## src/rtl/crono_bcd_lap.sv

```systemverilog
// crono_bcd_lap: BCD stopwatch/timer with prescaler, up/down count, preload and lap freeze
module crono_bcd_lap #(
  parameter int N_DIGITS = 4,
  parameter int SEXAG    = 1,
  parameter int PRESCALE = 4
) (
  input  logic                  clk,
  input  logic                  rst,
  input  logic                  start_stop,
  input  logic                  clr,
  input  logic                  lap,
  input  logic                  dir,
  input  logic                  load,
  input  logic [4*N_DIGITS-1:0] load_val,
  output logic [4*N_DIGITS-1:0] count,
  output logic [4*N_DIGITS-1:0] disp,
  output logic                  running,
  output logic                  lap_active,
  output logic                  wrap,
  output logic                  done
);
  localparam int W  = 4 * N_DIGITS;
  localparam int PW = PRESCALE > 1 ? $clog2(PRESCALE) : 1;
  typedef enum logic {PAUSE, RUN} state_t;
  state_t state_q, state_d;
  logic [W-1:0] count_q, count_d, lap_q, lap_d, up_v, dn_v, ld_v, base;
  logic [PW-1:0] pre_q, pre_d;
  logic lap_act_q, lap_act_d, wrap_q, wrap_d, done_q, done_d, tick, cy, bw;
  logic [3:0] mx, dg, lv;
  // Ripple carry/borrow across digits; cy ends high at all-max, bw ends high at zero
  always_comb begin
    cy = 1'b1;
    bw = 1'b1;
    mx = 4'd9;
    dg = '0;
    lv = '0;
    up_v = '0;
    dn_v = '0;
    ld_v = '0;
    for (int i = 0; i < N_DIGITS; i++) begin
      mx = (SEXAG != 0 && i % 2 == 1) ? 4'd5 : 4'd9;
      dg = count_q[4*i +: 4];
      lv = load_val[4*i +: 4];
      up_v[4*i +: 4] = cy ? (dg == mx ? 4'd0 : dg + 4'd1) : dg;
      dn_v[4*i +: 4] = bw ? (dg == 4'd0 ? mx : dg - 4'd1) : dg;
      ld_v[4*i +: 4] = lv > mx ? mx : lv;
      cy = cy && dg == mx;
      bw = bw && dg == 4'd0;
    end
  end
  always_comb begin
    tick = state_q == RUN && pre_q == PW'(PRESCALE - 1) && !start_stop && !clr;
    base = load ? ld_v : count_q;
    state_d = state_q;
    count_d = count_q;
    pre_d = pre_q;
    lap_act_d = lap_act_q ^ lap;
    lap_d = (lap && !lap_act_q) ? count_q : lap_q;
    wrap_d = 1'b0;
    done_d = 1'b0;
    if (clr) begin
      count_d = '0;
      pre_d = '0;
      state_d = PAUSE;
      lap_act_d = 1'b0;
    end else if (state_q == PAUSE) begin
      count_d = base;
      state_d = (start_stop && !(dir && base == '0)) ? RUN : PAUSE;
    end else if (start_stop) begin
      state_d = PAUSE;
    end else begin
      pre_d = tick ? '0 : pre_q + 1'b1;
      if (tick && !dir) begin
        count_d = up_v;
        wrap_d = cy;
      end else if (tick && !bw) begin
        count_d = dn_v;
        done_d = dn_v == '0;
        state_d = dn_v == '0 ? PAUSE : RUN;
      end
    end
  end
  always_ff @(posedge clk) begin
    if (rst) begin
      state_q <= PAUSE;
      count_q <= '0;
      lap_q <= '0;
      pre_q <= '0;
      lap_act_q <= 1'b0;
      wrap_q <= 1'b0;
      done_q <= 1'b0;
    end else begin
      state_q <= state_d;
      count_q <= count_d;
      lap_q <= lap_d;
      pre_q <= pre_d;
      lap_act_q <= lap_act_d;
      wrap_q <= wrap_d;
      done_q <= done_d;
    end
  end
  assign count = count_q;
  assign disp = lap_act_q ? lap_q : count_q;
  assign running = state_q == RUN;
  assign lap_active = lap_act_q;
  assign wrap = wrap_q;
  assign done = done_q;
endmodule

```

## config.mk

```make
export PLATFORM = ihp-sg13g2
export DESIGN_NAME = crono_bcd_lap
export DESIGN_NICKNAME = d
export VERILOG_FILES = /design/src/rtl/crono_bcd_lap.sv
export SDC_FILE = /design/constraint.sdc
export NUM_CORES = 1
export LEC_CHECK = 0
export ABC_AREA = 1
export BUFFER_PORTS_ARGS = -buffer_cell sg13g2_buf_4
export CORE_ASPECT_RATIO = 1.25
export CORE_MARGIN = 20
export CORE_UTILIZATION = 53
export CTS_BUF_LIST = sg13g2_buf_2
export CTS_CLUSTER_SIZE = 5
export DETAILED_ROUTE_END_ITERATION = 12
export PLACE_DENSITY = 0.88
export SYNTH_ARGS = -nofsm -noshare
export SYNTH_HDL_FRONTEND = slang
export SYNTH_SLANG_ARGS = --single-unit
```

## constraint.sdc

```tcl
create_clock -name clk -period 1.8 [get_ports clk]
set_clock_uncertainty 0.1 [all_clocks]
set_input_delay 0.36 -clock clk [delete_from_list [all_inputs] [get_ports clk]]
set_output_delay 0.36 -clock clk [all_outputs]
set_load 0.03 [all_outputs]
```

==> results.yml, run 1 <==
sta:
  layout_min_cycle_time_ns: 1.85
  grt_setup_unrepaired: "true"
  fin_ws_ns: -0.0521
  finalSetupViolCount: 4
  holdWs_ns: 0.196
  max_freq_ghz: 0.540
  timing.final.crit_share: 1.03
  worst_pin_slew_ns: 0.294
  drv_slew: 0
  report.final.hold_viol_count: 0
  drv_fanout: 0
  slew_headroom: 0.883
synth:
  avgSynthCellArea_um2: 12.4
  syn_area_um2: 5070
  seq_area_frac_synth: 0.367
  yosysWarnings: 1
  syn_inst: 410
  ys_ff_latch: 38
  synth.distinct_cells: 28
clock_network:
  clock_latency_ns: 0.27
  cts_tree: "done"
  cts_made_buffers: 9
  path_clk_slew_ns: 0.06
  postCtsHoldBufs: 0
  clockBufferDepth: 2
  cts-root-buf: "buf_2"
  clock-sinks: 38
  htreeDepth: 3
final_layout:
  diodes: 0
  fin_area_um2: 6740
  nets: 584
  register_area_um2: 1870
  fillCellCount: 424
  fin_util: 0.733
  syn2layout_area_growth_pct: 33.0
  drive_gt1_frac: 0.207
  layout_common_cells: "buf_4 (58), buf_1 (56), o21ai_1 (54)"
  mostFrequentLayoutCell: "buf_4"
  multi_input_area_um2: 2780
placement:
  placed_area_um2: 6350
  io_buffers: 58
  dpl.hpwl_mm: 10.7
  gp_congestion: 0.521
  dp_slack_ns: -0.0191
drt:
  wl_mm: 13.2
  firstDrtPassIters: 4
  routedWlPerCell_um: 23.3
  vias_per_cell: 6.00
  drcViolationCount: 0
  antenna_left: 0
  drtIter0Drc: 235
  vias: 3397
critical_path:
  endpoint_kind: "flip-flop"
  critical_path_arrival_ns: 1.90
  path_class: "flip-flop to flip-flop"
  required_ns: 1.84
  crit_path_start_kind: "flip-flop"
  critPathMaxFanout: 3
grt:
  grt_max_degree: 9
  grt_use_total: 0.0940
  antenna_found_initial: 0
  grt_pass1_vias: 3153
  grt_first_pass_wirelength_mm: 19.7
  grt-ovfl-total: 0
floorplan:
  dieHeight_um: 149
  fp.dieW_um: 127
  io_pins: 59
  coreArea_um2: 9200
  initial_core_util: 0.551
  rows: 28
  die_area_um2: 19000
  nWellTaps: 0
power:
  vdd_drop_max_uv: 3710
  p_leak_nw: 199
  cellPowerDensity_nw_per_um2: 299
job:
  maxCapViolCount: 0
worst_hold_path:
  min_path_type: "flip-flop to flip-flop"
status:
  violations: "negative setup slack"
  outcome: "complete, but fails checks"
[critical path, stage by stage (launching register included)]
cell      delay, ns
dfrbpq_2       0.20
nor2_2         0.08
nand3_1        0.11
nor3_2         0.14
buf_1          0.11
buf_1          0.09
nand2_2        0.07
xnor2_1        0.13
buf_1          0.11
buf_1          0.08
nor2_1         0.08
nand2_1        0.08
nor3_1         0.14
nand2_1        0.10
nand2_1        0.04
a21oi_1        0.06
[stage by stage]
step | cells | power (W) | TNS, ns
after detailed placement | 532 | 0.00163 | -0.0675
after global routing | 566 | 0.00209 | -2.09
after global placement | 532 | 0.00162 | 0
after CTS | 548 | 0.00197 | 0
final | 566 | 0.00201 | -0.0701
after floorplan | 447 | 0.00147 | 0
[path summary, 6_finish.rpt]
check | cells after the start | slack (ns) | start | endpoint
worst max-delay path | 15 | -0.05 | count[1] | running
worst min-delay path | 2 | 0.20 | lap_q[1] | lap_q[1]
worst max register to register | 15 | -0.05 | count[1] | running
worst min register to register | 2 | 0.20 | lap_q[1] | lap_q[1]
[layout make-up]
class | count | share of cell area
Clock buffer | 14 | 0.0188
Clock inverter | 2 | 0.00162
Inverter | 59 | 0.0546
Multi-Input combinational cell | 296 | 0.413
Sequential cell | 38 | 0.277
Tie cell | 38 | 0.0409
Timing Repair Buffer | 119 | 0.194
[cell usage after synthesis]
cell type | number | share of area
nor2b_2 | 4 | 0.010
o21ai_1 | 54 | 0.097
tiehi | 1 | 0.0014
buf_8 | 1 | 0.0047
a221oi_1 | 6 | 0.017
dfrbpq_1 | 38 | 0.37
nand3_1 | 12 | 0.021
nand2b_1 | 4 | 0.0072
nand2_2 | 2 | 0.0043
xnor2_1 | 11 | 0.031
a22oi_1 | 12 | 0.026
nand4_1 | 6 | 0.013
and2_1 | 3 | 0.0054
nor3_1 | 14 | 0.025
inv_1 | 52 | 0.056
nor2_2 | 3 | 0.0064
inv_2 | 6 | 0.0086
nor3_2 | 2 | 0.0064
nor2_1 | 47 | 0.067
buf_4 | 3 | 0.0086
nor4_1 | 5 | 0.011
buf_1 | 12 | 0.017
inv_8 | 1 | 0.0036
nor2b_1 | 5 | 0.0089
nand3b_1 | 5 | 0.013
a21o_1 | 2 | 0.0050
a21oi_1 | 46 | 0.082
nand2_1 | 53 | 0.076
[cell families after synthesis]
kind of cell | after synthesis | share of synthesized area
AOI/OAI and AO/OA | 120 | 0.227
buffers and inverters | 75 | 0.0984
and+or+nand+nor | 165 | 0.275
xor gates and xnor gates | 11 | 0.0315
other | 1 | 0.00143
DFF | 38 | 0.367
[per-layer routing]
metal	vias to the layer above	routed length [µm]	GRT usage
Metal3	221	5210	0.131
Metal5	-	32	0
Metal2	1498	6600	0.249
Metal4	7	1360	0.0123
Metal1	1671	-	-
[power by group]
group / total, W / internal, W / switching, W
combinational: 0.000454 / 0.000177 / 0.000276
clock: 0.000353 / 0.000154 / 0.000199
sequential: 0.00121 / 0.00118 / 0.0000213
[timing repair]
| item | CTS | global route |
|---|---|---|
| resized for setup | 0 | 27 |
| endpoints found under the setup margin | 0 | 18 |
| setup buffers | 0 | 18 |
| hold endpoints to repair | 0 | 0 |
[flip-flops by register name (all words and copies together), names as in the netlist]
| name | count |
|---|---|
| lap_q | 16 |
| pre_q | 2 |
| count | 16 |
| lap_active | 1 |
| running | 1 |
| done | 1 |
| wrap | 1 |
Power figures use the tool's default switching activity.
==> run 2: changes to the inputs <==
Settings changed: CTS_CLUSTER_DIAMETER set to 30, SKIP_LAST_GASP set to 1.
==> run 2 against run 1 <==
  * The flow still finishes with violations (negative setup slack)
  * Clock-buffer cell count unchanged
  * Global-route usage unchanged
  * Sequential power about the same
  * Maximum frequency down 1.2%
  * Non-clock buffer count unchanged
  * Final cell count unchanged
  * Worst hold slack about the same
  * Worst setup slack worse by 0.022 ns
  * Highest routed layer unchanged
  * Critical path type unchanged
  * Cell area down 0.38%
  * Via count up 1.6%
  * Core utilization down 0.28 points
==> results.yml, run 2 (synthesized netlist as in run 1, its figures left out) <==
drt:
  routedWlPerCell_um: 23.2
  wl_mm: 13.2
  vias_per_cell: 6.10
  antenna_left: 0
  drcViolationCount: 0
  drtIter0Drc: 324
  firstDrtPassIters: 5
  vias: 3451
critical_path:
  cpPeakStageDelay_ns: 0.20
  worst-r2r-setup-slack_ns: -0.07
  crit_path_start_kind: "flip-flop"
  timing.rr.start: "count[1]"
  required_ns: 1.84
  endpoint_kind: "flip-flop"
  crit_end: "running"
  r2r_end: "running"
  slowest_stage: "dfrbpq_2"
  cp_cell_sequence: "nor2_2 > nand3_1 > nor3_2 > buf_1 > buf_1 > nand2_1 > xnor2_1 > buf_1 > buf_1 > nor2_1 > nand2_1 > nor3_1 > nand2_1 > nand2_1 > a21oi_1"
  critPathMaxFanout: 3
  path_class: "flip-flop to flip-flop"
  setup.worst_path.start: "count[1]"
  ff2ff_path_depth: 15
  critical_path_arrival_ns: 1.91
floorplan:
  initial_core_util: 0.551
  fp.dieW_um: 127
  nWellTaps: 0
  rows: 28
  coreArea_um2: 9200
  io_pins: 59
  die_area_um2: 19000
  dieHeight_um: 149
final_layout:
  fin_area_um2: 6720
  nets: 584
  syn2layout_area_growth_pct: 32.5
  layout_common_cells: "buf_4 (58), buf_1 (56), o21ai_1 (54)"
  mostFrequentLayoutCell: "buf_4"
  fillCellCount: 427
  register_area_um2: 1870
  fin_util: 0.730
  diodes: 0
  drive_gt1_frac: 0.201
  multi_input_area_um2: 2770
grt:
  grt-ovfl-total: 0
  grt_use_total: 0.0940
  antenna_found_initial: 0
  grt_max_degree: 9
  grt_pass1_vias: 3153
  grt_first_pass_wirelength_mm: 19.7
power:
  power.total_w: 0.00201
  p_leak_nw: 198
  vdd_drop_max_uv: 3780
  cellPowerDensity_nw_per_um2: 299
clock_network:
  clockBufferDepth: 2
  clock_latency_ns: 0.26
  clock-sinks: 38
  cts-root-buf: "buf_2"
  cts_tree: "done"
  cts_made_buffers: 9
  htreeDepth: 3
  path_clk_slew_ns: 0.06
sta:
  drv_slew: 0
  max_freq_ghz: 0.534
  report.final.hold_viol_count: 0
  worst_pin_slew_ns: 0.294
  fin_ws_ns: -0.0741
  grt_setup_unrepaired: "true"
  timing.final.crit_share: 1.04
  drv_fanout: 0
  slew_headroom: 0.883
  holdWs_ns: 0.196
  layout_min_cycle_time_ns: 1.87
  finalSetupViolCount: 9
placement:
  placed_area_um2: 6350
  io_buffers: 58
  gp_congestion: 0.521
  dpl.hpwl_mm: 10.7
worst_hold_path:
  min_path_type: "flip-flop to flip-flop"
job:
  maxCapViolCount: 0
status:
  violations: "negative setup slack"
  outcome: "complete, but fails checks"
==> run 2: routing by layer <==
metal	vias up	track usage	routed length, µm
Metal1	1671	-	-
Metal2	1526	0.249	6520
Metal3	250	0.131	5200
Metal4	4	0.0123	1440
Metal5	-	0	10
==> run 2: worst min path at each step <==
stage / startpoint / to / cells past startpoint / slack (ns)
final: lap_q[1] / lap_q[1] / 2 / 0.20
after global routing: rst / done / 3 / 0.17
after CTS: lap_q[6] / lap_q[6] / 2 / 0.20
after detailed placement: lap_q[9] / lap_q[9] / 2 / 0.18
after global placement: lap_q[9] / lap_q[9] / 2 / 0.17
after floorplan: lap_q[3] / lap_q[3] / 2 / 0.17
==> run 2: cell type report <==
cell class	count	area share
Sequential cell	38	0.278
Timing Repair Buffer	119	0.195
Inverter	59	0.0532
Multi-Input combinational cell	296	0.412
Clock inverter	2	0.00162
Clock buffer	14	0.0189
Tie cell	38	0.0411
==> run 2: timing repair <==
item / in CTS / in global routing
hold endpoints to repair: 0 / 0
gates resized for setup: 0 / 22
endpoints found under the setup margin: 0 / 18
hold buffers: 0 / 0
setup buffers: 0 / 18
==> run 2: power breakdown <==
| part | internal [W] | switching, W |
|---|---|---|
| Combinational | 0.000176 | 0.000275 |
| Sequential | 0.00118 | 0.0000210 |
| Clock | 0.000154 | 0.000198 |
| Total | 0.00151 | 0.000494 |
==> run 2: through the flow <==
stage	worst slack, ns	std cells	setup TNS, ns
after detailed placement	-0.0191	532	-0.0675
final	-0.0741	566	-0.215
after CTS	0.00994	548	0
after global routing	-0.212	566	-2.46
after floorplan	0.00872	447	0
after global placement	0.0246	532	0
==> run 2: worst max-delay path, delay by kind of cell (launching register included) <==
family	cells	cell delay, ns
AO/OA/AOI/OAI	1	0.06
buffers and inverters	4	0.35
AND/OR/NAND/NOR	9	0.91
flip-flops	1	0.20
XOR/XNOR	1	0.14
==> run 3: changes to the inputs <==
--- a/config.mk
+++ b/config.mk
@@ -10,11 +10,12 @@
 export CORE_ASPECT_RATIO = 1.25
 export CORE_MARGIN = 20
-export CORE_UTILIZATION = 53
+export CORE_UTILIZATION = 50
 export CTS_BUF_LIST = sg13g2_buf_2
 export CTS_CLUSTER_DIAMETER = 30
 export CTS_CLUSTER_SIZE = 5
 export DETAILED_ROUTE_END_ITERATION = 12
-export PLACE_DENSITY = 0.88
+export PLACE_DENSITY = 0.84
 export SKIP_LAST_GASP = 1
+export SLEW_MARGIN = 0
 export SYNTH_ARGS = -nofsm -noshare
 export SYNTH_HDL_FRONTEND = slang
==> constraint.sdc (replaced) <==
create_clock -name clk -period 1.8 [get_ports clk]
set_clock_uncertainty 0.1 [all_clocks]
set_input_delay 0.27 -clock clk [delete_from_list [all_inputs] [get_ports clk]]
set_output_delay 0.27 -clock clk [all_outputs]
set_load 0.03 [all_outputs]
==> run 3 against run 2 <==
  * The run now ends clean
  * Clock power up 3%
  * Final cell count shrank 1.1%
  * Worst setup slack better by 0.15 ns
  * Critical path depth down 4
  * Combinational power fell by 4%
  * Global-route usage fell by 0.42 points
  * Power decreased by 0.47%
  * First-iteration DRC count shrank 16%
  * Non-clock buffer count is 6 lower
  * Largest power group unchanged
  * Highest routed layer unchanged
==> results.yml, run 3 (synthesized netlist as in run 1, its figures left out) <==
status:
  outcome: "finished, final reports clean"
sta:
  max_freq_ghz: 0.580
  timing.final.crit_share: 0.958
  drv_slew: 0
  drv_fanout: 0
  holdWs_ns: 0.107
  finalSetupViolCount: 0
  slew_headroom: 0.870
  layout_min_cycle_time_ns: 1.73
  worst_pin_slew_ns: 0.325
  report.final.hold_viol_count: 0
  grt_setup_unrepaired: "true"
floorplan:
  die_area_um2: 19800
  coreArea_um2: 9840
  io_pins: 59
  initial_core_util: 0.515
  dieHeight_um: 153
  rows: 29
  fp.dieW_um: 130
  nWellTaps: 0
grt:
  grt_max_degree: 9
  antenna_found_initial: 0
  grt_use_total: 0.0898
  grt_first_pass_wirelength_mm: 20.1
  grt_pass1_vias: 3155
  grt-ovfl-total: 0
critical_path:
  critPathMaxFanout: 4
  timing.rr.start: "count[0]"
  crit_path_start_kind: "flip-flop"
  setup.worst_path.start: "count[0]"
  path_class: "flip-flop to flip-flop"
  required_ns: 1.84
  endpoint_kind: "flip-flop"
  critical_path_arrival_ns: 1.77
power:
  p_leak_nw: 233
  cellPowerDensity_nw_per_um2: 302
  vdd_drop_max_uv: 2030
drt:
  drtIter0Drc: 272
  routedWlPerCell_um: 23.2
  drcViolationCount: 0
  antenna_left: 0
  vias: 3373
  wl_mm: 13.0
  vias_per_cell: 6.02
  firstDrtPassIters: 5
clock_network:
  cts_made_buffers: 9
  cts-root-buf: "buf_2"
  htreeDepth: 3
  path_clk_slew_ns: 0.07
  clockBufferDepth: 2
  clock_latency_ns: 0.27
  clock-sinks: 38
  cts_tree: "done"
  postCtsHoldBufs: 0
final_layout:
  drive_gt1_frac: 0.182
  nets: 578
  mostFrequentLayoutCell: "buf_4"
  syn2layout_area_growth_pct: 30.6
  layoutNonFillerInstCount: 560
  diodes: 0
  layout_common_cells: "buf_4 (59), o21ai_1 (54), inv_1 (53)"
job:
  maxCapViolCount: 0
worst_hold_path:
  hp-start: "clr"
  min_path_type: "input port to flip-flop"
placement:
  gp_congestion: 0.512
  dpl.hpwl_mm: 10.6
  dp_cells: 532
  io_buffers: 58
[run 3: cell count changes in the layout (fill, tap and decap cells not counted), moves of 2 or more]
cell | previous run | this run
buf_1 | 56 | 52
nor2_1 | 43 | 47
nor2_2 | 7 | 3
buf_2 | 18 | 16
inv_1 | 51 | 53
[run 3: final timing paths]
path	to	slack [ns]	cells after the start
worst max-delay path	done	0.07	11
worst min-delay path	done	0.11	3
worst max register to register	done	0.07	11
worst min register to register	lap_q[3]	0.20	2
[run 3: area by class of cell]
| cell class | count | area [µm²] |
|---|---|---|
| clock buffers | 14 | 127 |
| fillers | 537 | 3220 |
| flip-flops and latches | 38 | 1870 |
| clock inverters | 2 | 10.9 |
| multi-input cells | 296 | 2740 |
| repair buffers | 113 | 1250 |
| inverters | 59 | 350 |
| tie cells | 38 | 276 |
[run 3: stage by stage]
stage	total power [W]	area (µm²)	utilization	worst slack [ns]	setup TNS (ns)
global placement	0.00162	6340	0.645	0.0952	0
finish	0.00200	6620	0.673	0.0749	0
detailed placement	0.00163	6340	0.645	-0.00949	-0.00949
floorplan	0.00147	5340	-	0.00872	0
global route	0.00208	6620	0.673	-0.0179	-0.0552
CTS	0.00198	6510	0.661	0.00493	0
[run 3: what timing repair did]
action	in CTS	in global routing
pin swaps	5	10
gates resized for setup	1	7
endpoints found under the setup margin	1	16
setup buffers	3	9
[run 3: power by group]
part / switching (W) / total, W / internal [W]
Sequential: 0.0000202 / 0.00120 / 0.00118
Combinational: 0.000265 / 0.000434 / 0.000169
Clock: 0.000208 / 0.000362 / 0.000154
[run 3: worst max-delay path, stage by stage (launching register included)]
cell,delay [ns]
dfrbpq_2,0.20
nor2_2,0.08
nand3_1,0.12
buf_1,0.10
buf_1,0.11
xnor2_1,0.18
nand4_1,0.20
nor4_2,0.12
nand3_1,0.14
nor3_2,0.09
nand3b_1,0.11
nor2b_1,0.06
[run 3: layer usage]
layer | up-vias | global-route usage | wire [µm]
Metal2 | 1501 | 0.240 | 6680
Metal5 | - | 0 | 31
Metal3 | 205 | 0.129 | 5260
Metal4 | 6 | 0.00738 | 1040
Metal1 | 1661 | - | -
